--- src/rtl/oam_dma_controller.sv ---
// rtl/oam_dma_controller.sv - OAM DMA sequencer: FF46 write copies XFER_LEN bytes into OAM.
// Optional CPU bus blocking during transfers is enabled by defining OAM_DMA_CPU_BLOCK_EN.
module oam_dma_controller #(
  parameter int XFER_LEN     = 160,
  parameter int CYC_PER_BYTE = 4,
  parameter int START_DELAY  = 4
) (
  input  logic        clk,
  input  logic        reset,
  input  logic        reg_wr_en,
  input  logic [15:0] reg_addr,
  input  logic [7:0]  reg_wdata,
  output logic [7:0]  dma_reg,
  output logic        src_rd_en,
  output logic [15:0] src_addr,
  input  logic [7:0]  src_rdata,
  output logic        oam_wr_en,
  output logic [7:0]  oam_addr,
  output logic [7:0]  oam_wdata,
  output logic        active,
  output logic        cpu_block
);

  localparam int PH_W = $clog2(CYC_PER_BYTE);
  localparam int DC_W = $clog2(START_DELAY + 1);
  localparam logic [PH_W-1:0] PH_LAST  = PH_W'(CYC_PER_BYTE - 1);
  localparam logic [DC_W-1:0] DLY_LAST = DC_W'(START_DELAY - 1);
  localparam logic [7:0]      IDX_LAST = 8'(XFER_LEN - 1);

  typedef enum logic [1:0] {IDLE, START, XFER} state_t;

  state_t            state, state_nxt;
  logic [7:0]        src_hi;
  logic [7:0]        idx;
  logic [PH_W-1:0]   phase;
  logic [DC_W-1:0]   dly_cnt;
  logic [7:0]        data_q;
  logic              trigger;

  assign trigger = reg_wr_en && (reg_addr == 16'hFF46);
  assign active  = (state != IDLE);

`ifdef OAM_DMA_CPU_BLOCK_EN
  assign cpu_block = active && !((reg_addr >= 16'hFF80) && (reg_addr <= 16'hFFFE));
`else
  assign cpu_block = 1'b0;
`endif

  always_ff @(posedge clk) begin
    if (reset) begin
      state   <= IDLE;
      dma_reg <= 8'hFF;
      src_hi  <= 8'h00;
      idx     <= 8'h00;
      phase   <= '0;
      dly_cnt <= '0;
      data_q  <= 8'h00;
    end else begin
      state <= state_nxt;
      if (trigger) begin
        // Echo RAM E000-FDFF mirrors C000-DDFF, so fold the high byte down.
        dma_reg <= reg_wdata;
        src_hi  <= (reg_wdata >= 8'hE0) ? (reg_wdata - 8'h20) : reg_wdata;
        idx     <= 8'h00;
        dly_cnt <= '0;
        phase   <= '0;
      end else begin
        case (state)
          START: begin
            dly_cnt <= dly_cnt + DC_W'(1);
            phase   <= '0;
          end
          XFER: begin
            phase <= (phase == PH_LAST) ? '0 : phase + PH_W'(1);
            if (phase == '0)
              data_q <= src_rdata;
            if ((phase == PH_LAST) && (idx != IDX_LAST))
              idx <= idx + 8'h01;
          end
          default: ;
        endcase
      end
    end
  end

  always_comb begin
    state_nxt = state;
    src_rd_en = 1'b0;
    src_addr  = 16'h0000;
    oam_wr_en = 1'b0;
    oam_addr  = 8'h00;
    oam_wdata = 8'h00;
    case (state)
      IDLE: ;
      START: begin
        if (dly_cnt == DLY_LAST)
          state_nxt = XFER;
      end
      XFER: begin
        if (phase == '0) begin
          src_rd_en = 1'b1;
          src_addr  = {src_hi, idx};
        end
        if (phase == PH_W'(1)) begin
          oam_wr_en = 1'b1;
          oam_addr  = idx;
          oam_wdata = data_q;
        end
        if ((phase == PH_LAST) && (idx == IDX_LAST))
          state_nxt = IDLE;
      end
      default: state_nxt = IDLE;
    endcase
    // A new trigger always restarts, even on the cycle the last byte finishes.
    if (trigger)
      state_nxt = START;
  end

endmodule

--- config.mk ---
export PLATFORM = asap7
export DESIGN_NAME = oam_dma_controller
export DESIGN_NICKNAME = d
export VERILOG_FILES = /design/src/rtl/oam_dma_controller.sv
export SDC_FILE = /design/constraint.sdc
export NUM_CORES = 1
export LEC_CHECK = 0
export BUFFER_PORTS_ARGS = -buffer_cell BUFx2_ASAP7_75t_R
export CAP_MARGIN = 30
export CELL_PAD_IN_SITES_DETAIL_PLACEMENT = 0
export CELL_PAD_IN_SITES_GLOBAL_PLACEMENT = 1
export CORE_MARGIN = 1
export CORE_UTILIZATION = 40
export CORNER = BC
export DETAILED_ROUTE_END_ITERATION = 6
export HOLD_SLACK_MARGIN = 12.0
export PLACE_DENSITY = 0.91
export SYNTH_ARGS = -nofsm -noshare
export SYNTH_HDL_FRONTEND = slang
export SYNTH_SLANG_ARGS = --single-unit
--- constraint.sdc ---
# times in ps, capacitances in fF
create_clock -name clk -period 250 [get_ports clk]
set_input_delay 50 -clock clk [delete_from_list [all_inputs] [get_ports clk]]
set_output_delay 50 -clock clk [all_outputs]
set_load 0.5 [all_outputs]
-- Yosys cells after proc, flatten, opt, wreduce, memory -nomap -nowiden
Index checks and enable logic that the tools add are counted.
W data, S select, Z words.
- $add $sub $neg: 4
- magnitude comparators: 1
- equality and inequality tests: 13
- multiplexer cells: 17
- bitwise operators: 2
- reduce and logical (&&, ||, !) cells: 12
- operators with widths (kind ; number):
    $mux W8 ; 5
    $mux W16 ; 2
    $eq A16 B16 Y1 const B ; 1
    $reduce_and A3 Y1 ; 3
    $add A8 B1 Y8 const B ; 1
    $eq A8 B8 Y1 const B ; 1
    $ge A8 B8 Y1 const B ; 1
    $ne A8 B8 Y1 const B ; 1
    $sub A8 B6 Y8 const B ; 1
    $mux W2 ; 3
    $ne A2 B2 Y1 const B ; 3
    $ne A3 B3 Y1 const B ; 2
    $pmux W2 S3 ; 1
    $mux W1 ; 5
    $eq A2 B1 Y1 const B ; 2
    $eq A2 B2 Y1 const B ; 2
    $logic_not A2 Y1 ; 2
    $pmux W2 S2 ; 1
    $reduce_bool A2 Y1 ; 2
    $add A3 B1 Y3 const B ; 1
    $eq A3 B2 Y1 const B ; 1
    $logic_and A1 B1 Y1 ; 3
    $add A2 B1 Y2 const B ; 1
    $not A1 Y1 ; 2
    2 further kinds ; 2
- register bits after elaboration: 39
- bits of input ports: 35
- output and inout bits: 44
- word-level logic and storage cells: 57

-- Depth between registers and ports, before layout
Gate-level depths: netlist (run 1).
- depth in word-level cells: 5
- depth in mapped cells: 6
- gate-level depth less buffers: 5

-- Worst setup path after synthesis (run 1)
No wires, ideal clock.
- path kind: reg-to-output
- from: register state[0]
- to: output oam_addr[2]
- arrival time: 157.9 ps
- required time: 200.0 ps
- path slack: 42.1 ps
- stages on the path, launching flop included: 6
- path buffers: 2
- cell sequence: DFFHQNx1 INVx3 OR4x1 BUFx2 BUFx2 NOR2x1
- word-level cells in the longest chain between the ends: 2
- ends and longest elaborated chain (element ; line ; source):
    start: declaration ; 32 ; state_t state, state_nxt;
    start signal: assignment ; 59 ; state <= state_nxt;
    $eq A2 B2 Y1 ; 93 ; case (state)
    $mux W8 ; 93 ;
    end: declaration ; 18 ; output logic [7:0] oam_addr,
No other way between the ends.

-- Final worst setup path (run 1)
- from: register state[0]
- to: output src_addr[3]
- word-level cells in the longest chain between the ends: 2
- ends and longest elaborated chain (element ; line ; source):
    $eq A2 B2 Y1 ; 93 ;
    $mux W16 ; 93 ;
    end: declaration ; 15 ; output logic [15:0] src_addr,
No other way between the ends.

==> qor.yml, run 1 <==
routing:
  wirelength_um: 634
  drc: 0
  drtIter0Drc: 30
  postRouteAntennaNets: 0
  drt-m2-wl_um: 251
  via_count: 2432
  wl_m4_um: 67
  wl_m3_um: 283
  dr.pass1.iters: 4
  maxUsedRoutingLayer: "M5"
  wire_per_inst_um: 1.61
  viasPerCell: 6.19
setup_path:
  end_kind: "output port"
  r2r_setup_slack_ps: 53
  rr_worst_depth: 4
  crit_path_max_fanout: 15
  start_kind: "flip-flop"
  arrival_ps: 192
  crit_type: "reg -> out"
  timing.rr.end: "idx[6]"
  cp.required_ps: 200
  crit_path_start: "state[0]"
  reg2reg_from: "idx[2]"
power:
  p_int_mw: 0.310
  p_leak_nw: 25.6
  p_clk_share_pct: 35.1
  seqPwrFrac_pct: 58.7
  irDropWorstVdd_v: 0.00318
  comb_power_share_pct: 6.2
  p_per_area_mw_per_mm2: 9960
  switching_share_pct: 22.1
  power_switching_mw: 0.0876
sta:
  finalHoldViolCount: 0
  tightest_slew_ps: 56.7
  max_freq_mhz: 4130
  period_minus_slack_ps: 242
  slew_headroom_pct: 82.3
  rsz0062_at_grt: "no"
  slew_violations: 0
  fin_tns_setup_ps: 0
  setup_violations: 0
  fin_skew_ps: 3.89
  fin_crit_sh_pct: 96.8
final_layout:
  drive_above_1_share_pct: 49.2
  final_util_pct: 51.8
  nets: 363
  synthToLayoutAreaGrowth_pct: 23.8
  diodes: 0
synth:
  netlist_area_um2: 32.2
  synthDistinctLibCells: 32
  syn_area_per_cell_um2: 0.128
  yosys_register_bits: 39
  synthCells: 252
  syn_nets: 287
  yosys.area.top_type: "DFFHQNx1"
  ys_warn_count: 1
  seq_area_frac_synth_pct: 35.3
  netlist.area_leader.share_pct: 35.3
  ys_top_cells_by_area: "DFFHQNx1 35%, NOR2x1 7.6%, OA221x2 5.8%"
clock_network:
  cts_tree: "done"
  clk_transition_reported_paths_ps: 24
  htreeDepth: 2
  clock_sinks: 39
  cts_root_buffer: "BUFx2"
  clk_latency_ps: 39
  hold_buffers: 0
  cts_buffer_depth: 2
  cts-buffers-inserted: 5
global_routing:
  grt_usage_pct: 6.52
  grt_max_degree: 18
  grt_pass1_vias: 2392
  grt_pass1_wl_um: 1050
  globalRouteOverflowTotal: 0
placement:
  dp_hpwl_um: 514
  gp_congestion: 0.552
  numPortBuffers: 77
floorplan:
  fp.dieW_um: 11.0
  design.core.area_um2: 77.0
  rows: 32
  die_h_um: 11.0
  die-area_um2: 120
  ios: 79
  initial_utilization_pct: 41.8
hold_path:
  min_path_type: "in -> reg"
  min_delay_path_depth: 2
  min_to: "state[0]"
  min_from: "reset"
outcome:
  status: "complete, no violations"
job:
  drv_cap: 0
worst max-delay path by stage:
stage                       end  slack, ps
global route        src_addr[7]        0.8
finish              src_addr[3]          8
detailed placement  src_addr[3]         35
floorplan           oam_addr[2]         42
CTS                 src_addr[3]        0.8
global placement    src_addr[7]         37
critical path, stage by stage, from the launching register on:
cell and delay [ps]:
DFFHQNx2 50, INVx3 13, OR4x2 43, BUFx6f 22, NOR2x1 9, BUFx2 14
cells in the final DEF (no fill, tap or decap), drive strengths merged:
cell type,count
XOR2,2
OR3,5
NOR2,28
OA31,1
INV,35
OR2,12
OA221,8
NAND2,10
OA211,11
OR5,3
XNOR2,1
AOI211,1
AND3,7
AND4,4
AO21,13
OAI21,6
AOI21,2
NOR3,1
AND2,16
BUF,95
AND5,2
OA21,4
OR4,15
TIELO,1
DFFHQN,39
AO31,7
metrics by stage:
step | cells | instance area [um2] | setup slack [ps] | total power, mW | hold WS (ps)
6_report | 393 | 39.9 | 7.95 | 0.397 | 30.2
5_1_grt | 393 | 39.9 | 0.807 | 0.407 | 29.4
4_1_cts | 392 | 39.8 | 0.796 | 0.400 | 29.9
3_5_place_dp | 383 | 38.9 | 35.2 | 0.267 | 49.1
3_3_place_gp | 383 | 38.9 | 36.9 | 0.267 | 48.9
2_1_floorplan | 252 | 32.2 | 42.1 | 0.253 | 47.5
cell type report:
type,count,area [um2]
inverter,35,1.60
sequential,39,11.4
timing repair buffer,87,6.55
clock buffer,8,0.744
fill,442,37.1
multi-input combinational,159,17.7
tap,64,1.87
tie,1,0.0437
cell families after synthesis:
kind of cell	count (synthesis)	synth area share [%]
flip-flops	39	35.3
other	1	0.136
XOR/XNOR	3	1.49
AND/OR/NAND/NOR	103	29.6
AO/OA/AOI/OAI	53	23.8
buffers and inverters	53	9.69
timing repair:
| action | 4_1_cts | 5_1_grt |
|---|---|---|
| gates resized for setup | 2 | 0 |
| endpoints found under the setup margin | 22 | 25 |
| pin swaps | 0 | 0 |
| setup buffers | 1 | 1 |
power groups by stage:
stage               combinational (mW)  sequential, mW  clock [mW]
finish                          0.0245           0.233       0.140
global route                    0.0257           0.233       0.148
CTS                             0.0247           0.233       0.142
detailed placement              0.0246           0.243           0
global placement                0.0243           0.243           0
floorplan                       0.0101           0.243           0
Yosys cell counts:
library cell  count
AOI21x1           2
INVx3             1
OR4x1            15
XNOR2x2           1
AND3x2            1
OA221x2           8
NOR2x1           28
AND2x2           16
AO21x1           13
BUFx3             3
AOI211x1          1
NAND2x1          10
OR5x1             3
OA21x2            4
INVx4             1
XOR2x2            2
OAI21x1           6
OR2x2            12
BUFx4f            2
OR3x1             5
AO31x2            7
BUFx2            12
AND3x1            6
NOR3x1            1
DFFHQNx1         39
INVx1            33
OA31x2            1
AND5x1            2
AND4x1            4
TIELOx1           1
OA211x2          11
BUFx6f            1
metal layers:
metal	global-route usage [%]	up-vias
M1	-	1007
M2	14.5	1253
M3	11.8	140
M4	2.87	32
M5	2.81	0
M6	0	0
M7	0	-
Note: power is estimated with default switching activity, not from simulation.
==> run 2, diff against run 1 <==
Settings changed: BUFFER_PORTS_ARGS -buffer_cell BUFx2_ASAP7_75t_R to default, CORE_UTILIZATION 40 to 48, DONT_BUFFER_PORTS from default to 1, PLACE_DENSITY 0.91 to 0.9.
==> run 2 against run 1 <==
Effect of this change:
- final area shrank 15%
- hold slack worse by 14 ps
- via count is 15% lower
- sequential power barely moved
- first-iteration DRC count increased by 33%
- sequential cell count did not move
- non-clock buffer count fell by 80
- critical path depth is 1 lower
- clock power about the same
- total power shrank 3.6%
- setup slack lost 2.0 ps
- critical path type unchanged
- largest cell class unchanged
- largest power group unchanged
==> qor.yml, run 2 (synthesis results as in run 1) <==
floorplan:
  fp.dieW_um: 10.2  # -7.1%
  design.core.area_um2: 66.0  # -14%
  rows: 30  # -6.3%
  die-area_um2: 104  # -14%
  initial_utilization_pct: 48.7  # +6.9 points
  die_h_um: 10.2  # -7.1%
  ios: 79  # unchanged
sta:
  fin_skew_ps: 3.02  # -0.875 ps
  slew_headroom_pct: 66.0  # -16 points
  period_minus_slack_ps: 244  # +1.97 ps
  tightest_slew_ps: 109  # +52.1 ps
  setup_violations: 0  # unchanged
  fin_crit_sh_pct: 97.6  # +0.79 points
  slew_violations: 0  # unchanged
  fin_tns_setup_ps: 0  # unchanged
  finalHoldViolCount: 0  # unchanged
  max_freq_mhz: 4100  # -0.81%
  fin_ws_ps: 5.98  # -1.97 ps
  rsz0062_at_grt: "no"
clock_network:
  cts_root_buffer: "BUFx2"
  clk_transition_reported_paths_ps: 25  # about the same
  clock_sinks: 39  # unchanged
  cts_buffer_depth: 2  # unchanged
  post-cts-setup-buffer-count: 0  # -1
  htreeDepth: 2  # unchanged
  clk_latency_ps: 38  # about the same
  cts_tree: "done"
  cts-buffers-inserted: 5  # unchanged
setup_path:
  timing.rr.end: "idx[6]"
  cp.required_ps: 200  # about the same
  arrival_ps: 194  # +2 ps
  r2r_setup_slack_ps: 53  # about the same
  start_kind: "flip-flop"
  rr_worst_depth: 4  # unchanged
  reg2reg_from: "idx[2]"
  crit_path_start: "state[0]"
  end_kind: "output port"
  crit_type: "reg -> out"
  crit_path_max_fanout: 13  # -2
  endpoint: "src_addr[7]"
routing:
  wirelength_um: 574  # -9.5%
  postRouteAntennaNets: 0  # unchanged
  via_count: 2079  # -15%
  drt-m2-wl_um: 222  # -12%
  drtIter0Drc: 40  # +33%
  wl_m4_um: 75  # +12%
  dr.pass1.iters: 3  # -1
  wire_per_inst_um: 1.86  # +15%
  drc: 0  # unchanged
  viasPerCell: 6.73  # +8.7%
  wl_m3_um: 242  # -14%
final_layout:
  layout_commonest_cell: "DFFHQNx1"
  synthToLayoutAreaGrowth_pct: 4.98
  stdcell_area_um2: 33.8  # -15%
  final_util_pct: 51.2  # -0.61 points
  diodes: 0  # unchanged
  nets: 283  # -22%
  final_cell_mix: "38 x DFFHQNx1, 33 x INVx1, 28 x NOR2x1, 16 x AND2x2, 14 x OR4x1"
  drive_above_1_share_pct: 32.9  # -16 points
  final.fill_count: 338  # -24%
placement:
  dp_slack_ps: 38.1  # +2.85 ps
  dp_hpwl_um: 462  # -10%
  dpl_cell_area_um2: 33.0  # -15%
  numPortBuffers: 0  # -100%
  gp_congestion: 0.551  # -0.31%
outcome:
  status: "complete, no violations"
power:
  p_per_area_mw_per_mm2: 11300  # +14%
  p_leak_nw: 20.4  # -20%
  power.total_mw: 0.383  # -3.6%
  irDropWorstVdd_v: 0.00293  # -7.8%
global_routing:
  grt_usage_pct: 6.82  # +0.29 points
  use_m4_pct: 3.87  # +1.0 points
  grt_pass1_vias: 1931  # -19%
  m3_usage_pct: 12.1  # +0.25 points
  globalRouteOverflowTotal: 0  # unchanged
  grt_use_m2_pct: 14.9  # +0.33 points
  busiest_layer: "M2"
  grt_pass1_wl_um: 888  # -15%
  grt_max_degree: 19  # +1
job:
  drv_cap: 0  # unchanged
hold_path:
  min_path_type: "in -> reg"
run 2: layout make-up:
type	count	area [um2]	share of cell area, %
Multi-Input combinational cell	159	17.7	52.3
Timing Repair Buffer	7	0.598	1.77
Tap cell	60	1.75	5.18
Inverter	35	1.60	4.75
Tie cell	1	0.0437	0.129
Clock buffer	8	0.744	2.20
Sequential cell	39	11.4	33.7
run 2: routing by layer:
layer | vias up | part of all wire, %
M1 | 847 | -
M2 | 1065 | 39
M3 | 132 | 42
M4 | 35 | 13
M5 | 0 | 5.7
M6 | 0 | 0
M7 | - | 0
run 2: power breakdown:
part,internal (mW),switching (mW)
logic,0.00291,0.00716
clock network,0.0641,0.0756
registers,0.233,0.000000701
total,0.300,0.0828
run 2: how the worst min path moves through the flow:
stage                 end  slack [ps]  cells past startpoint  startpoint
2_1_floorplan  dly_cnt[0]          47                      2  dly_cnt[0]
3_3_place_gp     state[0]          46                      1       reset
3_5_place_dp     state[0]          46                      1       reset
4_1_cts         src_hi[5]          15                      2       reset
5_1_grt         src_hi[5]          14                      2       reset
6_report        src_hi[5]          16                      2       reset
run 2: worst max-delay path, stage by stage, from the launching register on:
cell,delay (ps)
DFFHQNx2,56
INVx3,15
OR4x2,46
BUFx3,28
NOR2x1,10
run 2: metrics by stage:
stage | hold WS [ps] | std cells
floorplan | 47.5 | 252
global placement | 46.3 | 300
detailed placement | 46.4 | 300
CTS | 15.0 | 309
global route | 14.1 | 309
finish | 16.3 | 309
run 2: repair_timing:
item | in CTS | in global routing
hold endpoints to repair | 8 | 0
hold buffers | 1 | 0
gates resized for setup | 2 | 0
endpoints found under the setup margin | 5 | 0
==> run 3, diff against run 2 <==
Settings changed: RECOVER_POWER from default to 25.
==> run 3 against run 2 <==
Effect of this change:
- setup slack worse by 0.061 ps
- critical path type unchanged
- non-clock buffer count stayed put
- total power hardly changed
- count of clock-buffer cells in the layout stayed put
- largest power group unchanged
- clock power hardly changed
- sequential share of layout area hardly changed
- global-route usage stayed put
- first-iteration DRC count is 2.5% higher
- maximum frequency hardly changed
- die area stayed put
==> qor.yml, run 3 (synthesis results as in run 1) <==
clock_network:
  cts-buffers-inserted: 5  # unchanged
  clk_transition_reported_paths_ps: 25  # about the same
  htreeDepth: 2  # unchanged
  cts_buffer_depth: 2  # unchanged
  cts_root_buffer: "BUFx2"
  clk_latency_ps: 38  # about the same
  clock_sinks: 39  # unchanged
  cts_tree: "done"
setup_path:
  end_kind: "output port"
  timing.rr.end: "idx[6]"
  start_kind: "flip-flop"
  crit_path_max_fanout: 13  # unchanged
  crit_path_start: "state[0]"
  path_cells: "INVx3 -> OR4x2 -> BUFx3 -> NOR2x1"
  cp_slowest_cell: "DFFHQNx2"
  endpoint: "src_addr[7]"
  cp.required_ps: 200  # about the same
  r2r_setup_slack_ps: 53  # about the same
  crit_cells: 4  # unchanged
  critical_path.top_delay_family: "flip-flops"
  slowest_delay_ps: 56  # about the same
  rr_worst_depth: 4  # unchanged
  path_buf_inv: 2  # unchanged
  arrival_ps: 194  # about the same
  crit_type: "reg -> out"
  reg2reg_from: "idx[2]"
hold_path:
  min_path_type: "in -> reg"
  min_delay_path_depth: 2  # unchanged
global_routing:
  globalRouteOverflowTotal: 0  # unchanged
  grt_pass1_wl_um: 888  # unchanged
  grt_pass1_vias: 1931  # unchanged
  grt_usage_pct: 6.82  # unchanged
  grt_max_degree: 19  # unchanged
placement:
  gp_congestion: 0.551  # unchanged
  dpl.cell_count: 300  # unchanged
  dp_hpwl_um: 462  # unchanged
  dp_slack_ps: 38.1  # unchanged
  numPortBuffers: 0  # unchanged
power:
  p_per_area_mw_per_mm2: 11300  # about the same
  irDropWorstVdd_v: 0.00293  # about the same
  power.total_mw: 0.383  # about the same
  p_leak_nw: 20.3  # -0.42%
routing:
  via_count: 2079  # unchanged
  wl_m4_um: 77  # +2.7%
  wirelength_um: 575  # +0.17%
  drt-m2-wl_um: 221  # -0.45%
  wl_m3_um: 242  # unchanged
  viasPerCell: 6.73  # unchanged
  dr.pass1.iters: 3  # unchanged
  drc: 0  # unchanged
  drtIter0Drc: 41  # +2.5%
  postRouteAntennaNets: 0  # unchanged
  wire_per_inst_um: 1.86  # +0.17%
final_layout:
  nets: 283  # unchanged
  layout_commonest_cell: "DFFHQNx1"
  drive_above_1_share_pct: 32.9  # unchanged
  diodes: 0  # unchanged
  synthToLayoutAreaGrowth_pct: 4.89  # about the same
  final_cell_mix: "38 x DFFHQNx1, 33 x INVx1, 28 x NOR2x1, 16 x AND2x2, 14 x OR4x1"
  fin_cells: 309  # unchanged
sta:
  max_freq_mhz: 4100  # about the same
  tightest_slew_ps: 109  # -0.118 ps
  rsz0062_at_grt: "no"
  fin_ws_ps: 5.92  # -0.0612 ps
  finalHoldViolCount: 0  # unchanged
  setup_violations: 0  # unchanged
  fin_crit_sh_pct: 97.6  # about the same
  slew_violations: 0  # unchanged
  hold_ws_ps: 16.6  # +0.261 ps
  slew_headroom_pct: 66.0  # about the same
  period_minus_slack_ps: 244  # +0.0612 ps
  fin_skew_ps: 3.02  # +0.000300 ps
  fin_tns_setup_ps: 0  # unchanged
floorplan:
  initial_utilization_pct: 48.7  # unchanged
  ios: 79  # unchanged
  fp.dieW_um: 10.2  # unchanged
  design.core.area_um2: 66.0  # unchanged
  die-area_um2: 104  # unchanged
  rows: 30  # unchanged
  die_h_um: 10.2  # unchanged
outcome:
  status: "complete, no violations"
job:
  drv_cap: 0  # unchanged
-- run 3: cell count changes in the layout (fill, tap and decap cells not counted) --
cell,delta
BUFx2,+2
BUFx3,-2
-- run 3: worst reg2reg max path: stages (launching register included) --
cell and delay [ps]:
DFFHQNx1 56, OR5x1 45, OR5x1 47, XOR2x2 30, AND2x2 14
-- run 3: worst min path at each step --
stage	from	endpoint	slack [ps]
floorplan	dly_cnt[0]	dly_cnt[0]	47
global placement	reset	state[0]	46
detailed placement	reset	state[0]	46
CTS	reset	src_hi[5]	15
global route	reset	src_hi[5]	14
finish	reset	src_hi[5]	17
-- run 3: metrics by stage --
stage	util (%)	area [um2]
after global placement	49.9	33.0
after CTS	51.2	33.8
final	51.1	33.8
after global routing	51.1	33.8
after floorplan	-	32.2
after detailed placement	49.9	33.0
-- run 3: power by group --
group	total [mW]	internal, mW	switching [mW]
sequential	0.233	0.233	0.000000700
clock	0.140	0.0641	0.0757
combinational	0.0101	0.00289	0.00715
-- run 3: layout make-up --
| class | instances | area [um2] |
|---|---|---|
| fillers | 338 | 32.3 |
| multi-input cells | 159 | 17.7 |
| flip-flops and latches | 39 | 11.4 |
| well taps | 60 | 1.75 |
| inverters | 35 | 1.60 |
| clock buffers | 8 | 0.744 |
| repair buffers | 7 | 0.569 |
| tie cells | 1 | 0.0437 |
-- run 3: layer usage --
| layer | GRT usage, % | vias up | share of wire [%] |
|---|---|---|---|
| M7 | 0 | - | 0 |
| M6 | 0 | 0 | 0 |
| M5 | 2.85 | 0 | 5.7 |
| M4 | 3.87 | 35 | 13 |
| M3 | 12.1 | 133 | 42 |
| M2 | 14.9 | 1064 | 38 |
| M1 | - | 847 | - |
-- run 3: timing repair --
item                                    4_1_cts  5_1_grt
hold buffers                                  1        0
endpoints found under the setup margin        5        0
gates resized for setup                       2        0
setup buffers                                 0        0
endpoints found under the hold margin         8        0
